File: src/rtl/reg16_serial_tx.sv
// Parallel-in/serial-out transmitter: frames a WIDTH-bit word as start bit,
// MSB-first data bits and stop bit, each bit held BIT_TICKS clock cycles.
module reg16_serial_tx #(
  parameter int WIDTH     = 16,
  parameter int BIT_TICKS = 1
) (
  input  logic             CLK,
  input  logic             RESET,
  input  logic             LOAD,
  input  logic [WIDTH-1:0] DATA_IN,
  output logic             READY,
  output logic             BUSY,
  output logic             SOUT,
  output logic             DONE
);

  localparam int TW = $clog2(BIT_TICKS + 1);
  localparam int BW = $clog2(WIDTH + 1);
  localparam logic [TW-1:0] TICK_LAST = TW'(BIT_TICKS - 1);
  localparam logic [TW-1:0] TICK_PRE  = TW'((BIT_TICKS > 1) ? (BIT_TICKS - 2) : 0);
  localparam logic [BW-1:0] BIT_LAST  = BW'(WIDTH - 1);

  typedef enum logic [1:0] {
    IDLE  = 2'd0,
    START = 2'd1,
    DATA  = 2'd2,
    STOP  = 2'd3
  } state_e;

  state_e           state_q, state_d;
  logic [WIDTH-1:0] shreg_q, shreg_d;
  logic [TW-1:0]    ticks_q, ticks_d;
  logic [BW-1:0]    bits_q, bits_d;
  logic             sout_q, sout_d;
  logic             done_q, done_d;
  logic             ready_q, ready_d;
  logic             busy_q, busy_d;
  logic             last_tick_s;

  assign last_tick_s = (ticks_q == TICK_LAST);

  // Next-state, datapath and registered-output decode
  always_comb begin
    state_d = state_q;
    shreg_d = shreg_q;
    ticks_d = ticks_q;
    bits_d  = bits_q;
    sout_d  = sout_q;
    done_d  = 1'b0;
    case (state_q)
      IDLE: begin
        sout_d = 1'b1;
        if (LOAD) begin
          shreg_d = DATA_IN;
          ticks_d = '0;
          bits_d  = '0;
          sout_d  = 1'b0;
          state_d = START;
        end else begin
          state_d = IDLE;
        end
      end
      START: begin
        if (last_tick_s) begin
          ticks_d = '0;
          sout_d  = shreg_q[WIDTH-1];
          state_d = DATA;
        end else begin
          ticks_d = ticks_q + TW'(1);
        end
      end
      DATA: begin
        if (last_tick_s) begin
          ticks_d = '0;
          shreg_d = shreg_q << 1;
          if (bits_q == BIT_LAST) begin
            bits_d  = '0;
            sout_d  = 1'b1;
            state_d = STOP;
            // With one tick per bit the first STOP cycle is also the last one
            done_d  = (BIT_TICKS == 1);
          end else begin
            bits_d = bits_q + BW'(1);
            sout_d = shreg_q[WIDTH-2];
          end
        end else begin
          ticks_d = ticks_q + TW'(1);
        end
      end
      STOP: begin
        sout_d = 1'b1;
        if (last_tick_s) begin
          ticks_d = '0;
          state_d = IDLE;
        end else begin
          ticks_d = ticks_q + TW'(1);
          done_d  = (ticks_q == TICK_PRE);
        end
      end
      default: begin
        ticks_d = '0;
        bits_d  = '0;
        sout_d  = 1'b1;
        state_d = IDLE;
      end
    endcase
    ready_d = (state_d == IDLE);
    busy_d  = (state_d != IDLE);
  end

  // State and output registers
  always_ff @(posedge CLK or negedge RESET) begin
    if (!RESET) begin
      state_q <= IDLE;
      shreg_q <= '0;
      ticks_q <= '0;
      bits_q  <= '0;
      sout_q  <= 1'b1;
      done_q  <= 1'b0;
      ready_q <= 1'b1;
      busy_q  <= 1'b0;
    end else begin
      state_q <= state_d;
      shreg_q <= shreg_d;
      ticks_q <= ticks_d;
      bits_q  <= bits_d;
      sout_q  <= sout_d;
      done_q  <= done_d;
      ready_q <= ready_d;
      busy_q  <= busy_d;
    end
  end

  assign READY = ready_q;
  assign BUSY  = busy_q;
  assign SOUT  = sout_q;
  assign DONE  = done_q;

endmodule
File: config.mk
export PLATFORM = ihp-sg13g2
export DESIGN_NAME = reg16_serial_tx
export DESIGN_NICKNAME = d
export VERILOG_FILES = /design/src/rtl/reg16_serial_tx.sv
export SDC_FILE = /design/constraint.sdc
export NUM_CORES = 1
export LEC_CHECK = 0
export ABC_AREA = 1
export BUFFER_PORTS_ARGS = -buffer_cell sg13g2_buf_2
export CELL_PAD_IN_SITES_DETAIL_PLACEMENT = 2
export CELL_PAD_IN_SITES_GLOBAL_PLACEMENT = 2
export CORE_UTILIZATION = 36
export DETAILED_ROUTE_END_ITERATION = 12
export PLACE_DENSITY = 0.83
export SETUP_SLACK_MARGIN = 0.5
export SLEW_MARGIN = 20
export SYNTH_ARGS = -nofsm -noshare
export SYNTH_HDL_FRONTEND = slang
export SYNTH_SLANG_ARGS = --single-unit
File: constraint.sdc
create_clock -name CLK -period 1.1 [get_ports CLK]
set_input_delay 0.275 -clock CLK [delete_from_list [all_inputs] [get_ports CLK]]
set_output_delay 0.275 -clock CLK [all_outputs]
set_load 0.02 [all_outputs]
==> summary.md, run 1 <==
| Metric | Value |
|---|---|
| Metal4 WL | 28 um |
| Most frequent cell after synthesis | nand2_1 |
| Drt total wl | 5.71 mm |
| RSZ-0062 raised after global routing | yes |
| YS warnings | 1 |
| Remaining Overflow, GRT | 0 |
| H-Tree Depth | 2 |
| Port buffer count | 22 |
| Synth cell types | 18 |
| Reg clk slew, reported paths | 50 ps |
| Rel. slew slack | 94.7% |
| Fillers | 410 |
| Mapped Nets | 172 |
| Metal3 wire len | 2.12 mm |
| Largest area contributor in the netlist | dfrbpq_1 |
| Final instance area | 3340 um2 |
| Worst Hold Depth | 3 |
| Multi-input gate area | 1040 um2 |
| Vias in the first global route | 1,300 |
| Register area share after synthesis | 54.4% |
| Average detailed-routed wire length per instance | 27.3 um |
| Initial cell density of the core | 37.5% |
| Final setup margin | 227 ps |
| Outcome | finished, final reports clean |
| Critical Path RT | 1180 ps |
| Routed vias | 1,146 |
| Final setup viols | 0 |
| Setup Total Neg Slack | 0 ps |
| Reg2reg start | state_q[0] |
| Clock Tree Buf Depth | 2 |
| Placed cell count | 183 |
| Final Wtd Congestion | 0.477 |
| Mapped cell area | 2430 um2 |
| Hold crit path type | input port to register |
| Row cnt | 21 |
| Clock skew | 9.00 ps |
| R2R Setup Slk | 230 ps |
| Vias per cell | 5.48 |
| R2r worst-path depth | 8 |
| CTS tree | done |
| Clk Latency, worst-skew pair | 200 ps |
| DRT Metal2 WL | 3.56 mm |
| Ratio of cells with drive above 1 in the final layout | 40.2% |
| Die Footprint | 13,700 um2 |
| Placement-stage cell area | 2680 um2 |
| Die Wd | 117 um |
| DP HPWL | 3.68 mm |
| Sink Count | 27 |
| FF-to-FF End | SOUT |
| Max-Cap Viols | 0 |
| Chip Height | 117 um |
| Core area | 6480 um2 |
| Pleak | 0.217 uW |
| First-pass DRT Iterations | 4 |
| Initial antenna violation count | 0 |
| Syn Area/Cell | 15.9 um2 |
| Worst slack at placement | 50.4 ps |
| Synth Flop Type | dfrbpq_1 |
| Cell Pwr Density | 1450 nW/um2 |
| Clock root buffer | buf_4 |
| Drt first-iter violations | 57 |
| CP Class | register to register |
| DRC viols | 0 |
| Min cycle time layout | 873 ps |
| Worst Setup SP | state_q[0] |
| Synth Register Bits | 27 |
| Fin crit share | 79.4% |
| Total CTS buffers | 5 |
| Maximum VDD drop | 9.26 mV |
| # nets final | 227 |
| Final count of hold timing violations | 0 |
| Overall Global Routing Usage | 5.69% |
| Worst-margin pin slew | 134 ps |
| Ant diodes | 0 |
| CP Capture Type | register |
| Finished Layout Cells | 209 |
| CP Data Arrival Time | 960 ps |
| Tap cells | 0 |
| Area growth syn-to-layout | 37.2% |
| Max Freq | 1150 MHz |
| Top cell type's share of synthesized area | 54.4% |
| Register Area | 1330 um2 |
| Max-fanout violation count | 0 |
| Top-level I/O count | 23 |
| Worst setup path end | SOUT |
| Crit-path max FO | 4 |
| Startpoint Class | register |
| Top post-synthesis cells by area | dfrbpq_1, nand2_1, nand3b_1 |
| Post-synth top cells | nand2_1, dfrbpq_1, nor2_1 |
| First-pass GRT wire length | 8.63 mm |
| Cells after Synth | 153 |
| Pin count of the biggest net entering global routing | 9 |
| Post-DRT Antenna Nets | 0 |
| Max Slew Vio Count | 0 |
==> area by class of cell <==
type	count	share of cell area, %
sequential	27	39.8
multi-input combinational	109	31.2
timing repair buffer	54	23.5
inverter	11	2.66
clock buffer	7	2.61
clock inverter	1	0.163
==> kinds of logic after synthesis <==
group | Yosys count | share of synthesized area (%)
AO/OA/AOI/OAI | 9 | 3.58
XOR/XNOR | 1 | 0.597
buffers and inverters | 17 | 6.64
flip-flops | 27 | 54.4
AND/OR/NAND/NOR | 99 | 34.8
==> stage by stage <==
step                utilization (%)  power [uW]  hold slack [ps]
floorplan                         -        3150              267
global placement               41.3        3290              277
detailed placement             41.3        3390              282
CTS                            49.4        4560              258
global route                   51.5        5090              270
finish                         51.5        4820              256
==> state kept, by name, summed over array words and instances, names as in the netlist <==
signal and count:
shreg_q 16, bits_q 5, state_q 2, BUSY 1, DONE 1, READY 1, SOUT 1
==> placed cells by master (no fill, tap or decap) <==
cell type / instances
buf_8: 14
buf_1: 14
inv_4: 2
dfrbpq_1: 24
nand3b_1: 14
buf_16: 3
a21oi_2: 3
buf_2: 24
o21ai_1: 5
a21oi_1: 1
nand3_1: 7
nor2_2: 18
inv_8: 1
nor2_1: 3
inv_1: 6
buf_4: 6
dfrbpq_2: 3
inv_2: 3
nand2_1: 34
nand2_2: 6
nor2b_1: 2
nand2b_1: 14
xnor2_1: 1
nor2b_2: 1
==> power by group <==
part / switching, uW / internal [uW]
registers: 218 / 1960
logic: 971 / 1260
clock network: 221 / 192
==> what timing repair did <==
action,CTS,global route
endpoints found under the setup margin,44,31
pin swaps,20,7
hold buffers,0,0
gates resized for setup,51,10
setup buffers,12,6
endpoints found under the hold margin,0,0
==> critical path, stage by stage (launching register included) <==
cell and delay, ps:
dfrbpq_2 210, inv_4 40, nand2_2 90, buf_8 120, buf_1 70, nor2_2 50
nand2_2 90, inv_2 50, nor2_2 30
==> worst min path at each step <==
stage	startpoint	end	slack [ps]
global route	DATA_IN[0]	shreg_q[0]	270
CTS	DATA_IN[0]	shreg_q[0]	260
finish	DATA_IN[0]	shreg_q[0]	260
global placement	bits_q[4]	bits_q[4]	280
detailed placement	bits_q[4]	bits_q[4]	280
floorplan	bits_q[4]	bits_q[4]	270
==> metal layers <==
| metal | vias to the layer above | part of all wire, % | global-route usage [%] |
|---|---|---|---|
| Metal1 | 615 | - | - |
| Metal2 | 523 | 62 | 15.8 |
| Metal3 | 8 | 37 | 7.98 |
| Metal4 | 0 | 0.49 | 0 |
| Metal5 | - | 0 | 0 |
Power figures use the tool's default switching activity.
==> inputs of run 2 (changes only) <==
- clock period: 1.1 -> 0.83 ns (I/O delays scaled with it)
==> summary.md, run 2 (synthesized netlist as in run 1, its figures left out) <==
| Metric | Value |
|---|---|
| Total CTS buffers | 5 (unchanged) |
| Top flop regs | shreg_q: 16 flops, bits_q: 5 flops, state_q: 2 flops (unchanged) |
| Maximum VDD drop | 22.0 mV (was 9.26 mV) |
| Outcome | finished, final reports clean (unchanged) |
| Commonest non-fill, non-tap cell in the layout | nand2_1 (unchanged) |
| CP peak stage delay | 210 ps (about the same) |
| Remaining Overflow, GRT | 0 (unchanged) |
| RSZ-0062 raised after global routing | yes (unchanged) |
| Vias per cell | 5.34 (was 5.48) |
| Min cycle time layout | 815 ps (was 873 ps) |
| Die Footprint | 13,700 um2 (unchanged) |
| Final setup viols | 0 (unchanged) |
| Max-Cap Viols | 0 (unchanged) |
| Max Freq | 1230 MHz (was 1150 MHz) |
| Ratio of cells with drive above 1 in the final layout | 38.2% (was 40.2%) |
| Area growth syn-to-layout | 32.6% (was 37.2%) |
| Most used cell, CP | buf_4 |
| Die Wd | 117 um (unchanged) |
| Post-DRT Antenna Nets | 0 (unchanged) |
| R2R Setup Slk | 10 ps (was 230 ps) |
| Hold Slack | 185 ps (was 256 ps) |
| CTS tree | done (unchanged) |
| Pleak | 0.222 uW (was 0.217 uW) |
| DP HPWL | 3.77 mm (was 3.68 mm) |
| Overall Global Routing Usage | 5.57% (was 5.69%) |
| Fin crit share | 98.2% (was 79.4%) |
| Rel. slew slack | 94.0% (was 94.7%) |
| Tap cells | 0 (unchanged) |
| Vias in the first global route | 1,265 (was 1,300) |
| Largest Register | shreg_q (unchanged) |
| # nets final | 222 (was 227) |
| DRC viols | 0 (unchanged) |
| Ant diodes | 0 (unchanged) |
| Chip Height | 117 um (unchanged) |
| Initial cell density of the core | 37.5% (unchanged) |
| Top-level I/O count | 23 (unchanged) |
| Worst-margin pin slew | 150 ps (was 134 ps) |
| Commonest non-fill, non-tap cells in the layout | nand2_1, dfrbpq_1, buf_2 (unchanged) |
| Crit-path max FO | 8 (was 4) |
| Number of flip-flops in the largest register | 16 (unchanged) |
| Hold crit path type | input port to async pin (was input port to register) |
| Port buffer count | 22 (unchanged) |
| Final count of hold timing violations | 0 (unchanged) |
| Tot Pwr | 5860 uW (was 4820 uW) |
| Worst path cell trace | buf_4, a21oi_2, buf_4, nand3b_1, nand2_1 (was inv_4, nand2_2, buf_8, buf_1, nor2_2, nand2_2, inv_2, nor2_2) |
| Pin count of the biggest net entering global routing | 9 (unchanged) |
| Reg clk slew, reported paths | 50 ps (about the same) |
| Critical Path RT | 920 ps (was 1180 ps) |
| H-Tree Depth | 2 (unchanged) |
| CP max-delay cell | dfrbpq_2 (unchanged) |
| Startpoint Class | register (unchanged) |
| Final setup margin | 14.9 ps (was 227 ps) |
| Hold Buf Count CTS | 0 (unchanged) |
| Final Wtd Congestion | 0.473 (was 0.477) |
| First-pass GRT wire length | 8.53 mm (was 8.63 mm) |
| Worst slack at placement | -34.0 ps (was 50.4 ps) |
| Initial antenna violation count | 0 (unchanged) |
| First-pass DRT Iterations | 4 (unchanged) |
| Clk Latency, worst-skew pair | 200 ps (about the same) |
| Drt first-iter violations | 43 (was 57) |
| Max-fanout violation count | 0 (unchanged) |
| Average detailed-routed wire length per instance | 25.2 um (was 27.3 um) |
| CP Capture Type | register (unchanged) |
| Cell Pwr Density | 1820 nW/um2 (was 1450 nW/um2) |
| Drt total wl | 5.13 mm (was 5.71 mm) |
| Max Slew Vio Count | 0 (unchanged) |
| Sink Count | 27 (unchanged) |
| CP Data Arrival Time | 900 ps (was 960 ps) |
| Routed vias | 1,090 (was 1,146) |
| Core area | 6480 um2 (unchanged) |
| Clock skew | 6.62 ps (was 9.00 ps) |
| Fillers | 419 (was 410) |
| CP Class | register to register (unchanged) |
| Clock Tree Buf Depth | 2 (unchanged) |
| Clock root buffer | buf_4 (unchanged) |
| Row cnt | 21 (unchanged) |
run 2: final timing paths:
kind                       depth (start not counted)         from           to
hold / removal                                     1        RESET   shreg_q[8]
max in group asynchronous                          2        RESET  shreg_q[13]
hold reg to reg                                    2  shreg_q[12]  shreg_q[12]
setup / recovery                                   5   state_q[0]  shreg_q[11]
setup reg to reg                                   5   state_q[0]  shreg_q[11]
min in group CLK                                   3   DATA_IN[0]   shreg_q[0]
run 2: cell type report:
cell class / count / area, um2 / share of cell area [%]
sequential: 27 / 1330 / 41.2
multi-input combinational: 109 / 1010 / 31.5
timing repair buffer: 49 / 711 / 22.1
clock buffer: 7 / 87.1 / 2.70
inverter: 11 / 76.2 / 2.36
clock inverter: 1 / 5.44 / 0.169
run 2: per-stage QoR:
step,area [um2],util (%),cells,TNS (ps)
2_1_floorplan,2510,-,153,0
6_report,3220,49.8,204,0
4_1_cts,3140,48.5,202,0
3_3_place_gp,2770,42.7,186,-10.2
3_5_place_dp,2770,42.7,186,-239
5_1_grt,3220,49.8,204,-386
run 2: metal layers:
| layer | wire length [um] | track usage, % | vias to the layer above | share of wire (%) |
|---|---|---|---|---|
| Metal5 | 0 | 0 | - | 0 |
| Metal3 | 2010 | 7.67 | 2 | 39 |
| Metal1 | - | - | 599 | - |
| Metal4 | 8 | 0 | 0 | 0.16 |
| Metal2 | 3110 | 15.7 | 489 | 61 |
run 2: report_power, final:
part           switching, uW  total (uW)  internal (uW)
logic                   1130        2450           1320
clock network            294         548            254
registers                252        2860           2600
total                   1680        5860           4180
run 2: worst max-delay path: cells and delay by family (launching register included):
kind	cells	cell delay (ps)
compound gates	1	110
buf+inv	2	240
flops	1	210
simple gates	2	140
run 2: timing repair:
item,4_1_cts,5_1_grt
resized for setup,24,12
endpoints found under the setup margin,54,31
setup buffers,8,2
pin swaps,3,5
==> inputs of run 3 (changes only) <==
- REMOVE_ABC_BUFFERS: unset -> 1
==> summary.md, run 3 (synthesized netlist as in run 1, its figures left out) <==
| Metric | Value |
|---|---|
| Row cnt | 21 (unchanged) |
| Number of flip-flops in the largest register | 16 (unchanged) |
| CP Data Arrival Time | 930 ps (was 900 ps) |
| Multi-input gate area | 1020 um2 (was 1010 um2) |
| Pin count of the biggest net entering global routing | 9 (unchanged) |
| Hold crit path type | input port to async pin (unchanged) |
| DP HPWL | 3.81 mm (was 3.77 mm) |
| Average detailed-routed wire length per instance | 26.5 um (was 25.2 um) |
| RSZ-0062 raised after global routing | yes (unchanged) |
| Fin crit share | 101% (was 98.2%) |
| Clock skew | 5.75 ps (was 6.62 ps) |
| Largest Register | shreg_q (unchanged) |
| DRC viols | 0 (unchanged) |
| Vias per cell | 5.47 (was 5.34) |
| Worst path cell trace | buf_4, nor2_2, nand2_1, o21ai_1, nand2_1, nand2_1 (was buf_4, a21oi_2, buf_4, nand3b_1, nand2_1) |
| CTS tree | done (unchanged) |
| Reg clk slew, reported paths | 50 ps (about the same) |
| Core area | 6480 um2 (unchanged) |
| Worst slack at placement | -46.1 ps (was -34.0 ps) |
| First-pass DRT Iterations | 4 (unchanged) |
| Maximum VDD drop | 16.8 mV (was 22.0 mV) |
| Top flop regs | shreg_q: 16 flops, bits_q: 5 flops, state_q: 2 flops (unchanged) |
| # nets final | 232 (was 222) |
| Initial cell density of the core | 37.5% (unchanged) |
| Chip Height | 117 um (unchanged) |
| Max-fanout violation count | 0 (unchanged) |
| Min cycle time layout | 835 ps (was 815 ps) |
| Remaining Overflow, GRT | 0 (unchanged) |
| First-pass GRT wire length | 8.63 mm (was 8.53 mm) |
| Drt first-iter violations | 43 (unchanged) |
| Final core occ | 51.1% (was 49.8%) |
| CP Capture Type | register (unchanged) |
| Worst Setup SP | state_q[0] (unchanged) |
| Rel. slew slack | 94.0% (about the same) |
| Sink Count | 27 (unchanged) |
| Drt total wl | 5.61 mm (was 5.13 mm) |
| CP peak stage delay | 210 ps (about the same) |
| FF-to-FF End | shreg_q[15] (was shreg_q[11]) |
| CP max-delay cell | dfrbpq_2 (unchanged) |
| Final count of hold timing violations | 0 (unchanged) |
| Fillers | 421 (was 419) |
| Max-Cap Viols | 0 (unchanged) |
| Startpoint Class | register (unchanged) |
| Tap cells | 0 (unchanged) |
| Ant diodes | 0 (unchanged) |
| Die Footprint | 13,700 um2 (unchanged) |
| CP Class | register to register (unchanged) |
| Register Area | 1330 um2 (about the same) |
| Worst setup path end | shreg_q[15] (was shreg_q[11]) |
| Outcome | complete, but fails checks (was finished, final reports clean) |
| Cell Pwr Density | 1790 nW/um2 (was 1820 nW/um2) |
| Reg2reg start | state_q[0] (unchanged) |
| R2R Setup Slk | -5 ps (was 10 ps) |
| Top-level I/O count | 23 (unchanged) |
| Final Wtd Congestion | 0.475 (was 0.473) |
| Port buffer count | 22 (unchanged) |
| Failing checks | negative setup slack |
| Area growth syn-to-layout | 36.2% (was 32.6%) |
| Clock Tree Buf Depth | 2 (unchanged) |
| Ratio of cells with drive above 1 in the final layout | 37.7% (was 38.2%) |
| Die Wd | 117 um (unchanged) |
| Crit-path max FO | 4 (was 8) |
| Critical Path RT | 920 ps (about the same) |
| Final setup margin | -5.47 ps (was 14.9 ps) |
| DRT Metal2 WL | 3.53 mm (was 3.11 mm) |
| Worst-margin pin slew | 151 ps (was 150 ps) |
| Routed vias | 1,160 (was 1,090) |
| Metal3 wire len | 2.06 mm (was 2.01 mm) |
| Commonest non-fill, non-tap cell in the layout | nand2_1 (unchanged) |
| Overall Global Routing Usage | 5.75% (was 5.57%) |
| R2r worst-path depth | 6 (was 5) |
| Hold Buf Count CTS | 0 (unchanged) |
| Final setup viols | 2 (was 0) |
| Clock root buffer | buf_4 (unchanged) |
| Commonest non-fill, non-tap cells in the layout | nand2_1, buf_2, dfrbpq_1 (was nand2_1, dfrbpq_1, buf_2) |
| Vias in the first global route | 1,333 (was 1,265) |
| Total CTS buffers | 5 (unchanged) |
| Clk Latency, worst-skew pair | 200 ps (about the same) |
| Max Slew Vio Count | 0 (unchanged) |
| Post-DRT Antenna Nets | 0 (unchanged) |
| Max Freq | 1200 MHz (was 1230 MHz) |
| H-Tree Depth | 2 (unchanged) |
| Initial antenna violation count | 0 (unchanged) |
| Most used cell, CP | nand2_1 (was buf_4) |
| Metal4 WL | 26 um (was 8 um) |
| Pleak | 0.218 uW (was 0.222 uW) |
==> run 3: layout make-up <==
| type | instances | share of cell area (%) |
|---|---|---|
| multi-input cells | 109 | 30.7 |
| inverters | 11 | 2.30 |
| flip-flops and latches | 27 | 40.3 |
| repair buffers | 59 | 24.3 |
| clock buffers | 5 | 2.19 |
| clock inverters | 1 | 0.164 |
==> run 3: timing repair <==
action	CTS	global route
gates resized for setup	38	22
setup buffers	6	5
endpoints found under the setup margin	57	31
pin swaps	7	10
==> run 3: worst min path at each step <==
| stage | from | end | cells after the start |
|---|---|---|---|
| after CTS | RESET | shreg_q[6] | 1 |
| after global routing | RESET | shreg_q[6] | 1 |
| after floorplan | bits_q[4] | bits_q[4] | 1 |
| after detailed placement | bits_q[4] | bits_q[4] | 1 |
| after global placement | bits_q[4] | bits_q[4] | 1 |
| final | RESET | shreg_q[6] | 1 |
==> run 3: per-layer routing <==
| layer | vias to the layer above | global-route usage (%) | share of wire [%] |
|---|---|---|---|
| Metal3 | 4 | 7.88 | 37 |
| Metal4 | 0 | 0 | 0.46 |
| Metal2 | 534 | 16.3 | 63 |
| Metal5 | - | 0 | 0 |
| Metal1 | 622 | - | - |
==> run 3: per-stage QoR <==
stage / cells / setup TNS, ps / area [um2] / hold slack (ps) / power (uW)
5_1_grt: 212 / -940 / 3310 / 168 / 6310
3_3_place_gp: 195 / -236 / 2790 / 266 / 4550
2_1_floorplan: 147 / -2950 / 2340 / 257 / 3840
4_1_cts: 207 / 0 / 3170 / 182 / 5640
3_5_place_dp: 195 / -421 / 2790 / 272 / 4690
6_report: 212 / -6.94 / 3310 / 184 / 5930
==> run 3: worst max-delay path: cells and delay by family, from the launching register on <==
kind	cells	cell delay, ps
flops	1	210
simple gates	4	340
compound gates	1	90
buf+inv	1	90
==> run 3: power breakdown <==
group / total, uW / switching (uW) / internal (uW)
clock network: 514 / 287 / 227
registers: 2870 / 257 / 2620
logic: 2540 / 1200 / 1340
total: 5930 / 1740 / 4180
